### src/rtl/conv3x3_mac_engine.sv
// Sequential 3x3 signed multiply-accumulate engine with a writable, snapshotted kernel.
// Define MAC_SAT_EN to clamp out-of-range results instead of wrapping them.
module conv3x3_mac_engine #(
    parameter int M          = 3,
    parameter int N          = 3,
    parameter int DATA_WIDTH = 8,
    parameter int ACC_WIDTH  = 2*DATA_WIDTH + $clog2(M*N) + 1
) (
    input  logic                           clk,
    input  logic                           rst_n,
    input  logic                           win_valid,
    output logic                           win_ready,
    input  logic [M*N*DATA_WIDTH-1:0]      win_data,
    input  logic [DATA_WIDTH-1:0]          coef_in,
    input  logic [$clog2(M*N)-1:0]         coef_addr,
    input  logic                           coef_wen,
    output logic [2*DATA_WIDTH-1:0]        matrix_result,
    output logic                           matrix_valid,
    output logic                           overflow,
    output logic                           busy
);

    localparam int TAPS = M * N;
    localparam int AW   = $clog2(TAPS);
    localparam int RW   = 2 * DATA_WIDTH;
    localparam logic [AW-1:0] LAST_TAP = AW'(TAPS - 1);
    localparam logic [RW-1:0] RES_MAX  = {1'b0, {(RW-1){1'b1}}};
    localparam logic [RW-1:0] RES_MIN  = {1'b1, {(RW-1){1'b0}}};

    typedef enum logic [1:0] {StIdle, StMac, StDone} state_e;

    state_e                        state_q;
    logic signed [DATA_WIDTH-1:0]  coef_mem [TAPS];
    logic signed [DATA_WIDTH-1:0]  kern_q   [TAPS];
    logic signed [DATA_WIDTH-1:0]  pix_q    [TAPS];
    logic signed [ACC_WIDTH-1:0]   acc_q;
    logic [AW-1:0]                 tap_q;

    logic signed [RW-1:0]          pix_ext;
    logic signed [RW-1:0]          coef_ext;
    logic signed [RW-1:0]          prod;
    logic signed [ACC_WIDTH-1:0]   acc_next;
    logic [ACC_WIDTH-RW:0]         acc_top;
    logic                          acc_fits;
    logic [RW-1:0]                 res_narrow;

    // Sobel-X, row-major; the middle row carries weight 2.
    function automatic logic signed [DATA_WIDTH-1:0] sobel_x(input int k);
        int row;
        int col;
        int mag;
        row = k / N;
        col = k % N;
        mag = (row == M / 2) ? 2 : 1;
        if (col == 0) begin
            return DATA_WIDTH'(-mag);
        end else if (col == N - 1) begin
            return DATA_WIDTH'(mag);
        end
        return '0;
    endfunction

    always_comb begin
        pix_ext  = {{DATA_WIDTH{pix_q[tap_q][DATA_WIDTH-1]}}, pix_q[tap_q]};
        coef_ext = {{DATA_WIDTH{kern_q[tap_q][DATA_WIDTH-1]}}, kern_q[tap_q]};
        prod     = pix_ext * coef_ext;
        acc_next = acc_q + {{(ACC_WIDTH-RW){prod[RW-1]}}, prod};
        // Fits in RW signed bits iff all bits above the RW-1 sign bit agree with it.
        acc_top  = acc_next[ACC_WIDTH-1:RW-1];
        acc_fits = (&acc_top) | ~(|acc_top);
`ifdef MAC_SAT_EN
        if (acc_fits) begin
            res_narrow = acc_next[RW-1:0];
        end else begin
            res_narrow = acc_next[ACC_WIDTH-1] ? RES_MIN : RES_MAX;
        end
`else
        res_narrow = acc_next[RW-1:0];
`endif
    end

    always_ff @(posedge clk) begin
        if (!rst_n) begin
            state_q       <= StIdle;
            win_ready     <= 1'b1;
            busy          <= 1'b0;
            matrix_valid  <= 1'b0;
            matrix_result <= '0;
            overflow      <= 1'b0;
            acc_q         <= '0;
            tap_q         <= '0;
            for (int k = 0; k < TAPS; k++) begin
                coef_mem[k] <= sobel_x(k);
            end
        end else begin
            if (coef_wen && coef_addr <= LAST_TAP) begin
                coef_mem[coef_addr] <= coef_in;
            end
            matrix_valid <= 1'b0;
            case (state_q)
                StIdle: begin
                    if (win_valid) begin
                        // Snapshot reads the pre-edge memory, so a same-cycle write is not seen.
                        for (int k = 0; k < TAPS; k++) begin
                            pix_q[k]  <= win_data[k*DATA_WIDTH +: DATA_WIDTH];
                            kern_q[k] <= coef_mem[k];
                        end
                        acc_q     <= '0;
                        tap_q     <= '0;
                        win_ready <= 1'b0;
                        busy      <= 1'b1;
                        state_q   <= StMac;
                    end
                end
                StMac: begin
                    acc_q <= acc_next;
                    tap_q <= tap_q + AW'(1);
                    if (tap_q == LAST_TAP) begin
                        matrix_valid  <= 1'b1;
                        matrix_result <= res_narrow;
                        overflow      <= ~acc_fits;
                        state_q       <= StDone;
                    end
                end
                StDone: begin
                    win_ready <= 1'b1;
                    busy      <= 1'b0;
                    state_q   <= StIdle;
                end
                default: begin
                    state_q <= StIdle;
                end
            endcase
        end
    end

endmodule
### config.mk
export PLATFORM = ihp-sg13g2
export DESIGN_NAME = conv3x3_mac_engine
export DESIGN_NICKNAME = d
export VERILOG_FILES = /design/src/rtl/conv3x3_mac_engine.sv
export SDC_FILE = /design/constraint.sdc
export NUM_CORES = 1
export LEC_CHECK = 0
export BUFFER_PORTS_ARGS = -buffer_cell sg13g2_buf_2
export CELL_PAD_IN_SITES_DETAIL_PLACEMENT = 1
export CELL_PAD_IN_SITES_GLOBAL_PLACEMENT = 2
export CORE_AREA = 20 20 223 377
export DETAILED_ROUTE_END_ITERATION = 6
export DIE_AREA = 0 0 243 397
export PLACE_DENSITY_LB_ADDON = 0.1
export SLEW_MARGIN = 10
export SYNTH_ARGS = -nofsm -noshare
export SYNTH_HDL_FRONTEND = slang
export SYNTH_SLANG_ARGS = --single-unit
### constraint.sdc
create_clock -name clk -period 5.83 [get_ports clk]
set_clock_uncertainty 0.05 [all_clocks]
set_input_delay 0.2915 -clock clk [delete_from_list [all_inputs] [get_ports clk]]
set_output_delay 0.2915 -clock clk [all_outputs]
set_load 0.005 [all_outputs]
### ihp-sg13g2_excerpts/config.mk
# Excerpt of ihp-sg13g2/config.mk
# A value set with ?= is a default, which the design's own settings replace.
export DONT_USE_CELLS += \
sg13g2_lgcp_1 \
sg13g2_sighold \
sg13g2_slgcp_1 \
sg13g2_dfrbp_2
export CORE_MARGIN ?= 17.5
export PLACE_DENSITY ?= 0.65
export MIN_ROUTING_LAYER    ?= Metal2
export MAX_ROUTING_LAYER    ?= Metal5
### ihp-sg13g2_excerpts/tech.lef
# Excerpt of ihp-sg13g2/lef/sg13g2_tech.lef
LAYER Metal1
  TYPE ROUTING ;
  DIRECTION HORIZONTAL ;
  PITCH 0.42 ;
  WIDTH 0.16 ;
END Metal1
LAYER Metal2
  TYPE ROUTING ;
  DIRECTION VERTICAL ;
  PITCH 0.48 ;
  WIDTH 0.20 ;
END Metal2
LAYER Metal3
  TYPE ROUTING ;
  DIRECTION HORIZONTAL ;
  PITCH 0.42 ;
  WIDTH 0.20 ;
END Metal3
LAYER Metal4
  TYPE ROUTING ;
  DIRECTION VERTICAL ;
  PITCH 0.48 ;
  WIDTH 0.20 ;
END Metal4
LAYER Metal5
  TYPE ROUTING ;
  DIRECTION HORIZONTAL ;
  PITCH 0.42 ;
  WIDTH 0.20 ;
END Metal5
# Excerpt of ihp-sg13g2/lef/sg13g2_stdcell.lef
SITE CoreSite
  CLASS CORE ;
  SIZE 0.48 BY 3.78 ;
END CoreSite
### ihp-sg13g2_excerpts/setRC.tcl
# Excerpt of ihp-sg13g2/setRC.tcl
# Resistance in kohm and capacitance in pF, per um of wire. Final timing uses extracted values instead.
set_layer_rc -layer Metal2 -resistance 2.53519E-03 -capacitance 1.69121E-04
set_layer_rc -layer Metal3 -resistance 1.54329E-03 -capacitance 1.82832E-04
set_layer_rc -layer Metal4 -resistance 6.31424E-04 -capacitance 1.66454E-04
set_layer_rc -layer Metal5 -resistance 6.84051E-04 -capacitance 8.57431E-05
set_wire_rc -signal -resistance 2.07259E-03 -capacitance 1.73072E-04
set_wire_rc -clock -resistance 2.48603E-03 -capacitance 1.44812E-04
### ihp-sg13g2_excerpts/cells.lib
/* An excerpt, not the whole library; the values are those that the flow read. Cells: for some kinds
   of gate, the type with the most instances after synthesis of run 1. It also covers part of the
   worst setup path after layout of run 1. Delay tables are given for some arcs of that path.
   Everything else is left out. */
/* ihp-sg13g2/lib/sg13g2_stdcell_typ_1p20V_25C.lib */
library (sg13g2_stdcell_typ_1p20V_25C) {
  delay_model : table_lookup;
  capacitive_load_unit (1,pf);
  leakage_power_unit : "1pW";
  time_unit : "1ns";
  voltage_unit : "1V";
  input_threshold_pct_fall : 50;
  input_threshold_pct_rise : 50;
  nom_temperature : 25;
  nom_voltage : 1.2;
  output_threshold_pct_fall : 50;
  output_threshold_pct_rise : 50;
  slew_lower_threshold_pct_fall : 20;
  slew_lower_threshold_pct_rise : 20;
  slew_upper_threshold_pct_fall : 80;
  slew_upper_threshold_pct_rise : 80;
  operating_conditions (sg13g2_stdcell_typ_1p20V_25C) {
    process : 1;
    temperature : 25;
    voltage : 1.2;
  }
  lu_table_template (TIMING_DELAY_7x7ds1) {
    variable_1 : input_net_transition;
    variable_2 : total_output_net_capacitance;
  }
  cell (sg13g2_a21oi_1) {
    area : 9.072;
    pin (Y) {
      direction : "output";
      function : "!((A1*A2)+B1)";
      timing () {
        related_pin : "A1";
        timing_sense : negative_unate;
        timing_type : combinational;
        cell_fall (TIMING_DELAY_7x7ds1) {
          index_1 ("0.0186, 0.0966, 0.174, 0.3294, 0.6408, 1.263, 2.5074");
          index_2 ("0.001, 0.0234, 0.039, 0.0648, 0.108, 0.18, 0.3");
          values ( \
            "0.0394872, 0.134277, 0.198303, 0.303911, 0.480465, 0.77393, 1.26324", \
            "0.0686326, 0.176287, 0.240891, 0.346468, 0.522885, 0.816986, 1.30587", \
            "0.0868663, 0.213236, 0.281434, 0.38842, 0.564757, 0.85844, 1.34795", \
            "0.112125, 0.271752, 0.351187, 0.467424, 0.647851, 0.941855, 1.43065", \
            "0.147382, 0.359059, 0.459309, 0.598676, 0.801644, 1.10879, 1.59943", \
            "0.194549, 0.483526, 0.615471, 0.796653, 1.04631, 1.40214, 1.92879", \
            "0.256659, 0.649864, 0.832757, 1.07519, 1.40579, 1.85542, 2.48437" \
          );
        }
      }
    }
    pin (A1) {
      direction : "input";
      capacitance : 0.00301392;
    }
    pin (A2) {
      direction : "input";
      capacitance : 0.00304949;
    }
    pin (B1) {
      direction : "input";
      capacitance : 0.00287829;
    }
  }
  cell (sg13g2_and4_1) {
    area : 14.5152;
    pin (X) {
      direction : "output";
      function : "(A*B*C*D)";
      timing () {
        related_pin : "C";
        timing_sense : positive_unate;
        timing_type : combinational;
        cell_rise (TIMING_DELAY_7x7ds1) {
          index_1 ("0.0186, 0.0966, 0.174, 0.3294, 0.6408, 1.263, 2.5074");
          index_2 ("0.001, 0.0234, 0.039, 0.0648, 0.108, 0.18, 0.3");
          values ( \
            "0.135677, 0.218892, 0.264012, 0.336482, 0.456441, 0.65585, 0.988265", \
            "0.163985, 0.247489, 0.292928, 0.36531, 0.48539, 0.684994, 1.01794", \
            "0.185561, 0.270213, 0.315775, 0.388469, 0.508559, 0.708161, 1.04128", \
            "0.219531, 0.307341, 0.353256, 0.42628, 0.546785, 0.74646, 1.07889", \
            "0.270197, 0.363509, 0.410133, 0.483019, 0.603446, 0.803371, 1.13614", \
            "0.337828, 0.445484, 0.495133, 0.56716, 0.688023, 0.887675, 1.21953", \
            "0.431613, 0.562597, 0.6174, 0.694354, 0.817206, 1.01706, 1.35046" \
          );
        }
      }
    }
    pin (A) {
      direction : "input";
      capacitance : 0.00236977;
    }
    pin (B) {
      direction : "input";
      capacitance : 0.00249579;
    }
    pin (C) {
      direction : "input";
      capacitance : 0.00249119;
    }
    pin (D) {
      direction : "input";
      capacitance : 0.00249915;
    }
  }
  cell (sg13g2_buf_2) {
    area : 9.072;
    pin (X) {
      direction : "output";
      function : "A";
      timing () {
        related_pin : "A";
        timing_sense : positive_unate;
        timing_type : combinational;
        cell_rise (TIMING_DELAY_7x7ds1) {
          index_1 ("0.0186, 0.0966, 0.174, 0.3294, 0.6408, 1.263, 2.5074");
          index_2 ("0.001, 0.0468, 0.078, 0.1296, 0.216, 0.36, 0.6");
          values ( \
            "0.0560683, 0.126202, 0.169967, 0.241918, 0.362315, 0.562233, 0.895548", \
            "0.0935084, 0.164723, 0.20844, 0.280341, 0.400506, 0.601202, 0.934418", \
            "0.117733, 0.190429, 0.234213, 0.306203, 0.42641, 0.626761, 0.960431", \
            "0.152792, 0.229717, 0.272788, 0.344359, 0.46425, 0.664215, 0.997503", \
            "0.200937, 0.287749, 0.330368, 0.401223, 0.520785, 0.719891, 1.05289", \
            "0.26609, 0.368462, 0.411913, 0.48229, 0.601108, 0.800279, 1.13212", \
            "0.354724, 0.48041, 0.528316, 0.600564, 0.719995, 0.917843, 1.24889" \
          );
        }
      }
    }
    pin (A) {
      direction : "input";
      capacitance : 0.00261926;
    }
  }
  cell (sg13g2_dfrbpq_1) {
    area : 48.9888;
    cell_leakage_power : 510.516;
    pin (Q) {
      direction : "output";
      function : "IQ";
    }
    pin (CLK) {
      direction : "input";
      capacitance : 0.00276968;
    }
    pin (D) {
      direction : "input";
      capacitance : 0.00141962;
    }
    pin (RESET_B) {
      direction : "input";
      capacitance : 0.00508666;
    }
    ff (IQ,IQN) {
      clear : "RESET_B'";
      clocked_on : "CLK";
      next_state : "D";
    }
  }
  cell (sg13g2_mux2_1) {
    area : 18.144;
    cell_leakage_power : 246.339;
    pin (X) {
      direction : "output";
      function : "(!S*A0)+(S*A1)";
    }
    pin (A0) {
      direction : "input";
      capacitance : 0.00278055;
    }
    pin (A1) {
      direction : "input";
      capacitance : 0.00288461;
    }
    pin (S) {
      direction : "input";
      capacitance : 0.00505031;
    }
  }
  cell (sg13g2_nand2_1) {
    area : 7.2576;
    cell_leakage_power : 81.2456;
    pin (Y) {
      direction : "output";
      function : "!(A*B)";
    }
    pin (A) {
      direction : "input";
      capacitance : 0.00288593;
    }
    pin (B) {
      direction : "input";
      capacitance : 0.00297812;
    }
  }
  cell (sg13g2_o21ai_1) {
    area : 9.072;
    cell_leakage_power : 126.64;
    pin (Y) {
      direction : "output";
      function : "!((A1+A2)*B1)";
    }
    pin (A1) {
      direction : "input";
      capacitance : 0.00337155;
    }
    pin (A2) {
      direction : "input";
      capacitance : 0.0033406;
    }
    pin (B1) {
      direction : "input";
      capacitance : 0.00320963;
    }
  }
}
==> Use of the excerpt's cells after synthesis of run 1 <==
{ "synth_cell_usage": {"columns": ["cell", "n", "total_area_um2"], "rows": [
  ["dfrbpq_1", 267, 13080.0],
  ["nand2_1", 229, 1662.0],
  ["mux2_1", 191, 3465.5],
  ["o21ai_1", 156, 1415.2],
  ["a21oi_1", 107, 970.7],
  ["buf_2", 39, 353.8],
  ["and4_1", 7, 101.6],
  ["other types (35)", 795, 8812.7],
  ["all cells", 1791, 29861.6]
]} }

==> Worst setup path after layout of run 1, arc by arc <==
Loads are pin plus wire capacitance. Wire resistance can move a delay away from a plain table lookup.
{ "layout_launch": {"path_type": "flip-flop to flip-flop", "launch_clock_arrival_ns": 0.2750} }
{ "layout_path_arcs": {"columns": ["cell", "arc", "edge_in_out", "wire_delay_in_ns", "input_slew_ns", "fanout", "load_pF", "arc_delay_ns", "t_out_ns"], "rows": [
  ["dfrbpq_1", "CLK->Q", "rise->rise", 0.0000, 0.0256, 8, 0.0474, 0.2915, 0.5664],
  ["buf_2", "A->X", "rise->rise", 0.0005, 0.1968, 6, 0.0432, 0.1891, 0.7560],
  ["buf_2", "A->X", "rise->rise", 0.0020, 0.0997, 8, 0.0588, 0.1818, 0.9398],
  ["buf_1", "A->X", "rise->rise", 0.0015, 0.1264, 3, 0.0222, 0.1537, 1.0950],
  ["mux2_1", "S->X", "rise->fall", 0.0002, 0.0982, 1, 0.0054, 0.1852, 1.2804],
  ["nor2_1", "B->Y", "fall->rise", 0.0001, 0.0417, 1, 0.0037, 0.0587, 1.3391],
  ["or3_1", "B->X", "rise->rise", 0.0000, 0.0740, 7, 0.0510, 0.2327, 1.5718],
  ["a21oi_1", "A1->Y", "rise->fall", 0.0014, 0.2114, 3, 0.0184, 0.1970, 1.7703],
  ["o21ai_1", "A1->Y", "fall->rise", 0.0003, 0.1536, 3, 0.0154, 0.2167, 1.9872],
  ["nand3_1", "B->Y", "rise->fall", 0.0002, 0.1897, 1, 0.0071, 0.1425, 2.1299],
  ["a221oi_1", "A2->Y", "fall->rise", 0.0001, 0.0979, 4, 0.0144, 0.2695, 2.3995],
  ["buf_1", "A->X", "rise->rise", 0.0002, 0.2387, 2, 0.0075, 0.1356, 2.5352],
  ["[8 not listed]", null, null, null, null, null, null, null, null],
  ["a21oi_2", "A2->Y", "fall->rise", 0.0001, 0.0858, 4, 0.0282, 0.1574, 3.8376],
  ["a21oi_2", "A2->Y", "rise->fall", 0.0007, 0.1401, 3, 0.0137, 0.1105, 3.9489],
  ["o21ai_1", "A1->Y", "fall->rise", 0.0001, 0.0932, 2, 0.0093, 0.1534, 4.1024],
  ["a22oi_1", "A1->Y", "rise->fall", 0.0001, 0.1274, 2, 0.0195, 0.1767, 4.2792],
  ["nor3_1", "A->Y", "fall->rise", 0.0005, 0.1777, 3, 0.0159, 0.2562, 4.5359],
  ["a21oi_2", "B1->Y", "rise->fall", 0.0001, 0.2511, 3, 0.0127, 0.0876, 4.6236],
  ["o21ai_1", "A1->Y", "fall->rise", 0.0001, 0.0775, 1, 0.0040, 0.1097, 4.7334],
  ["buf_2", "A->X", "rise->rise", 0.0000, 0.0878, 7, 0.0240, 0.1248, 4.8582],
  ["and4_1", "C->X", "rise->rise", 0.0004, 0.0600, 3, 0.0156, 0.2050, 5.0636],
  ["o21ai_1", "A1->Y", "rise->fall", 0.0002, 0.0875, 2, 0.0090, 0.1064, 5.1701],
  ["and4_1", "C->X", "fall->fall", 0.0001, 0.0742, 1, 0.0035, 0.1072, 5.2774],
  ["a221oi_1", "A2->Y", "fall->rise", 0.0000, 0.0256, 1, 0.0047, 0.1542, 5.4316]
]} }
{ "layout_path_end": {"arrival_ns": 5.4316, "t_required_ns": 5.9084, "path_slack_ns": 0.4768} }

==> results.yml, run 1 <==
die:
  io_pins: 108
  rows: 93
  die_x_um: 243
  core_um2: 71210
  initial_core_util_pct: 41.94
  tapCellCount: 0
  die_h_um: 397
  die_area_um2: 96470
setup_path:
  rr_worst_depth: 31
  start_kind: "flop"
  cp.arrival_ns: 5.43
  cp_slowest_cell: "dfrbpq_1"
  cp_top_family: "compound AO/OA/AOI/OAI gates"
  crit_type: "reg2reg"
  cp_max_fo: 8
  cp_data_required_time_ns: 5.91
  endpoint_kind: "flop"
  cpMostUsedCell: "o21ai_1"
  crit_path_max_incr_delay_ns: 0.29
  r2r_end: "overflow"
  rrSetupSlack_ns: 0.48
  critPathBufInv: 5
clock_tree:
  cts_sinks: 267
  cts-buffers-inserted: 43
  path_clk_slew_ns: 0.03
  ctsRootBufferMaster: "buf_16"
  cts_max_path_buffers: 3
  htree_levels: 3
  cts_tree: "built"
  insertion_delay_ns: 0.28
final_layout:
  fillers: 4828
  drive_gt1_share_pct: 9.338
  diodes: 0
  fin_nets: 2256
  area_growth_pct: 14.48
  design_area_um2: 34190
sta:
  fmax_ghz: 0.1868
  drv_fanout: 0
  fin_crit_sh_pct: 91.82
  period_needed_ns: 5.353
  slew_violations: 0
  worst_slew_pin_slew_ns: 0.5952
  maxSlewHeadroom_pct: 76.26
  setup_viol_count_final: 0
  final_hold_viol_count: 0
drt:
  via_per_inst: 6.077
  drtIter0Drc: 731
  num_vias: 13212
  drt-total-wl_um: 68860
  firstDrtPassIters: 4
  ant_nets: 0
  drc: 0
  routedWlPerCell_um: 31.67
global_routing:
  grt_util_all_layers_pct: 9.338
  overflow: 0
  grt_pass1_vias: 13473
  grt_pass1_wl_um: 102700
  antenna_found_initial: 0
  grt_max_degree: 9
placed_design:
  gp_congestion: 0.5018
  io_buffers: 107
  dp_hpwl_um: 57080
  place_area_um2: 31780
synth:
  syn_area_um2: 29860
  ys_seq_area_share_pct: 43.80
  ys_seq_elements: 267
  ys_types: 42
  synthFlopType: "dfrbpq_1"
  syn_area_per_cell_um2: 16.67
  syn_inst: 1791
  netlist.top_cell.by_area: "dfrbpq_1"
  yosys_warnings: 15
  synth_area_leaders: "dfrbpq_1 44%, mux2_1 12%, nand2_1 5.6%"
  synth_top_area_share_pct: 43.80
min_path:
  hold_start: "win_data[64]"
  hold_path_end: "pix_q[8][0]"
  hold_path.class: "in2reg"
  hold_depth: 3
run:
  drv_cap: 0
status:
  outcome: "complete, no violations"
[cell families (layout without fill, tap and decap cells)]
| group | count (synthesis) | in the layout | share of synthesized area [%] |
|---|---|---|---|
| muxes | 207 | 207 | 13.65 |
| buffers and inverters | 233 | 350 | 7.443 |
| AOI/OAI and AO/OA | 366 | 366 | 12.29 |
| other | 1 | 267 | 0.02430 |
| DFF | 267 | 267 | 43.80 |
| and+or+nand+nor | 586 | 586 | 16.43 |
| xor gates and xnor gates | 131 | 131 | 6.368 |
[per-stage QoR]
stage	setup WS, ns	hold WS (ns)	cells	TNS (ns)	utilization (%)
floorplan	1.500	0.2105	2057	0	-
global placement	0.2365	0.2206	2107	0	44.63
detailed placement	0.1645	0.2327	2107	0	44.63
CTS	0.1261	0.1050	2158	0	47.77
global route	-0.007965	0.07653	2174	-0.007965	48.01
finish	0.4768	0.1412	2174	0	48.01
[sequential cells by signal, indices dropped and copies added, names as in the netlist, 2 cells and up, named ones only]
name           flops
acc_q             21
coef_mem          72
pix_q             72
tap_q              4
state_q            2
kern_q            72
matrix_result     16
[Yosys cell counts, types with 18 or more instances]
master	count
xnor2_1	94
o21ai_1	156
inv_1	42
buf_2	39
buf_1	116
a221oi_1	21
nor3_1	56
and2_1	25
a21o_1	30
or2_1	18
nor2b_1	21
dfrbpq_1	267
nand2b_1	19
xor2_1	37
a22oi_1	43
nand2_1	229
mux2_1	191
nand3_1	26
nor2_1	122
a21oi_1	107
[area by class of cell]
type,instances,area [um2],share of cell area [%]
inverter,44,243.1,0.7111
multi-input combinational,1290,14570,42.61
sequential,267,13080,38.26
clock buffer,49,2223,6.501
tie,267,1938,5.668
clock inverter,2,16.33,0.04776
timing repair buffer,255,2121,6.204
[cell usage in the layout, fill, tap and decap left out, types with 18 or more instances in the layout]
cell	instances
tiehi	267
and2_1	25
dfrbpq_1	267
xor2_1	37
nor3_1	56
nand3_1	26
mux2_1	191
nand2_1	225
a21o_1	30
a21oi_1	107
o21ai_1	156
buf_16	49
xnor2_1	94
inv_1	43
nor2_1	122
a22oi_1	43
nor2b_1	21
nand2b_1	19
buf_1	131
buf_2	119
or2_1	18
a221oi_1	21
[metal layers]
layer	routed length, um	part of all wire (%)	track usage (%)
Metal2	41920	61	26.68
Metal3	24090	35	11.69
Metal4	2850	4.1	0.4755
Metal5	0	0	0
[worst max-delay path by stage]
stage	startpoint	to	depth (start not counted)
after floorplan	flop	overflow	34
after global placement	flop	overflow	28
after detailed placement	flop	overflow	29
after CTS	flop	overflow	29
after global routing	flop	overflow	30
final	flop	overflow	31
[worst min-delay path: stages]
cell     delay, ns
buf_2         0.06
nand2_1       0.03
o21ai_1       0.04
[repair_timing]
action,4_1_cts,5_1_grt
setup buffers,0,16
endpoints found under the setup margin,0,8
hold buffers,0,0
resized for setup,0,6
Power of run 1 is not shown: default switching activity piles up to over one toggle a cycle in this logic, so the estimate is an artifact.
==> run 2: changes to the inputs <==
==> constraint.sdc (replaced) <==
create_clock -name clk -period 5.83 [get_ports clk]
set_clock_uncertainty 0.05 [all_clocks]
set_input_delay 1.166 -clock clk [delete_from_list [all_inputs] [get_ports clk]]
set_output_delay 1.166 -clock clk [all_outputs]
set_load 0.005 [all_outputs]
==> run 2 against run 1 <==
- utilization about the same
- clock-buffer cell count up 1
- fmax down 0.76%
- largest cell class unchanged
- critical path depth unchanged
- highest routed layer is now Metal5
- via count down 0.47%
- sequential cell count unchanged
- worst setup slack worse by 0.041 ns
- final area about the same
==> results.yml, run 2 (synthesized netlist as in run 1, its figures left out) <==
min_path:
  hold_path_end: "acc_q[11]"
  hold_depth: 2
  hold_path.class: "reg2reg"
  hold_start: "acc_q[11]"
final_layout:
  fillers: 4816
  seq_area_um2: 13080
  fin_nets: 2249
  diodes: 0
  drive_gt1_share_pct: 9.418
  final_cell_mix: "267 x dfrbpq_1, 267 x tiehi, 228 x nand2_1"
  multi_input_area_um2: 14560
  largestRegisters: "coef_mem (72), kern_q (72), pix_q (72)"
  area_growth_pct: 14.53
drt:
  wl_metal4_um: 2832
  drtIter0Drc: 787
  drc: 0
  num_vias: 13150
  ant_nets: 0
  wl_metal2_um: 41510
  routedWlPerCell_um: 31.42
  via_per_inst: 6.071
  firstDrtPassIters: 4
  drt-total-wl_um: 68070
  wl_metal3_um: 23720
placed_design:
  io_buffers: 107
  dp_hpwl_um: 56180
  gp_congestion: 0.5073
global_routing:
  overflow: 0
  grt_util_all_layers_pct: 9.219
  grt_pass1_wl_um: 101100
  grt_pass1_vias: 13497
  antenna_found_initial: 0
  grt_max_degree: 9
setup_path:
  endpoint_kind: "flop"
  rrSetupSlack_ns: 0.44
  cp.arrival_ns: 5.49
  cp_slowest_cell: "dfrbpq_1"
  critPathBufInv: 6
  cp_top_family: "compound AO/OA/AOI/OAI gates"
  start_kind: "flop"
  r2r_end: "overflow"
  cp_data_required_time_ns: 5.92
  crit_path_max_incr_delay_ns: 0.28
  crit_type: "reg2reg"
  cp_max_fo: 8
  rr_worst_depth: 31
sta:
  fin_crit_sh_pct: 92.52
  period_needed_ns: 5.394
  fmax_ghz: 0.1854
  worst_slew_pin_slew_ns: 0.7506
  final_hold_viol_count: 0
  maxSlewHeadroom_pct: 70.06
  rsz0062_at_grt: "yes"
  setup_viol_count_final: 0
  tns_ns: 0
  slew_violations: 0
  drv_fanout: 0
die:
  initial_core_util_pct: 41.94
  die_h_um: 397
  rows: 93
  io_pins: 108
  core_um2: 71210
  tapCellCount: 0
  die_area_um2: 96470
  die_x_um: 243
clock_tree:
  cts-buffers-inserted: 43
  cts_sinks: 267
  ctsRootBufferMaster: "buf_16"
  postCtsHoldBufs: 0
  cts_tree: "built"
  cts_max_path_buffers: 3
  htree_levels: 3
  path_clk_slew_ns: 0.02
  insertion_delay_ns: 0.27
status:
  outcome: "complete, no violations"
run:
  drv_cap: 0
## run 2: final cells by class
class,instances,share of cell area [%]
clock buffers,50,6.631
inverters,44,0.7162
multi-input cells,1290,42.58
flip-flops and latches,267,38.24
tie cells,267,5.666
repair buffers,248,6.159
## run 2: worst max-delay path by stage
stage                    end  cells after the start
finish              overflow                     31
global route        overflow                     29
CTS                 overflow                     30
detailed placement  overflow                     30
global placement    overflow                     28
floorplan           overflow                     34
## run 2: repair_timing
| item | CTS | global route |
|---|---|---|
| hold endpoints to repair | 0 | 0 |
| gates resized for setup | 0 | 3 |
| setup buffers | 0 | 12 |
| endpoints found under the setup margin | 0 | 8 |
## run 2: routing by layer
metal | track usage, % | part of all wire [%]
Metal5 | 0 | 0.0088
Metal3 | 11.44 | 35
Metal2 | 26.45 | 61
Metal4 | 0.4887 | 4.2
## run 2: stage by stage
step                utilization (%)  hold slack (ns)  area, um2  setup WS [ns]  std cells
finish                        48.03           0.2392      34200         0.4361       2166
global route                  48.03           0.2288      34200       -0.03958       2166
CTS                           47.81           0.2386      34050         0.1931       2154
detailed placement            44.63           0.2316      31780         0.2225       2104
global placement              44.63           0.2215      31780         0.2507       2104
floorplan                         -           0.2105      31790          1.500       2057
## run 2: worst min-delay path, cell delays in order (launching register included)
cell	delay, ns
dfrbpq_1	0.17
nand2_1	0.04
nand2_1	0.04
Power of run 2 is left out for the same reason.
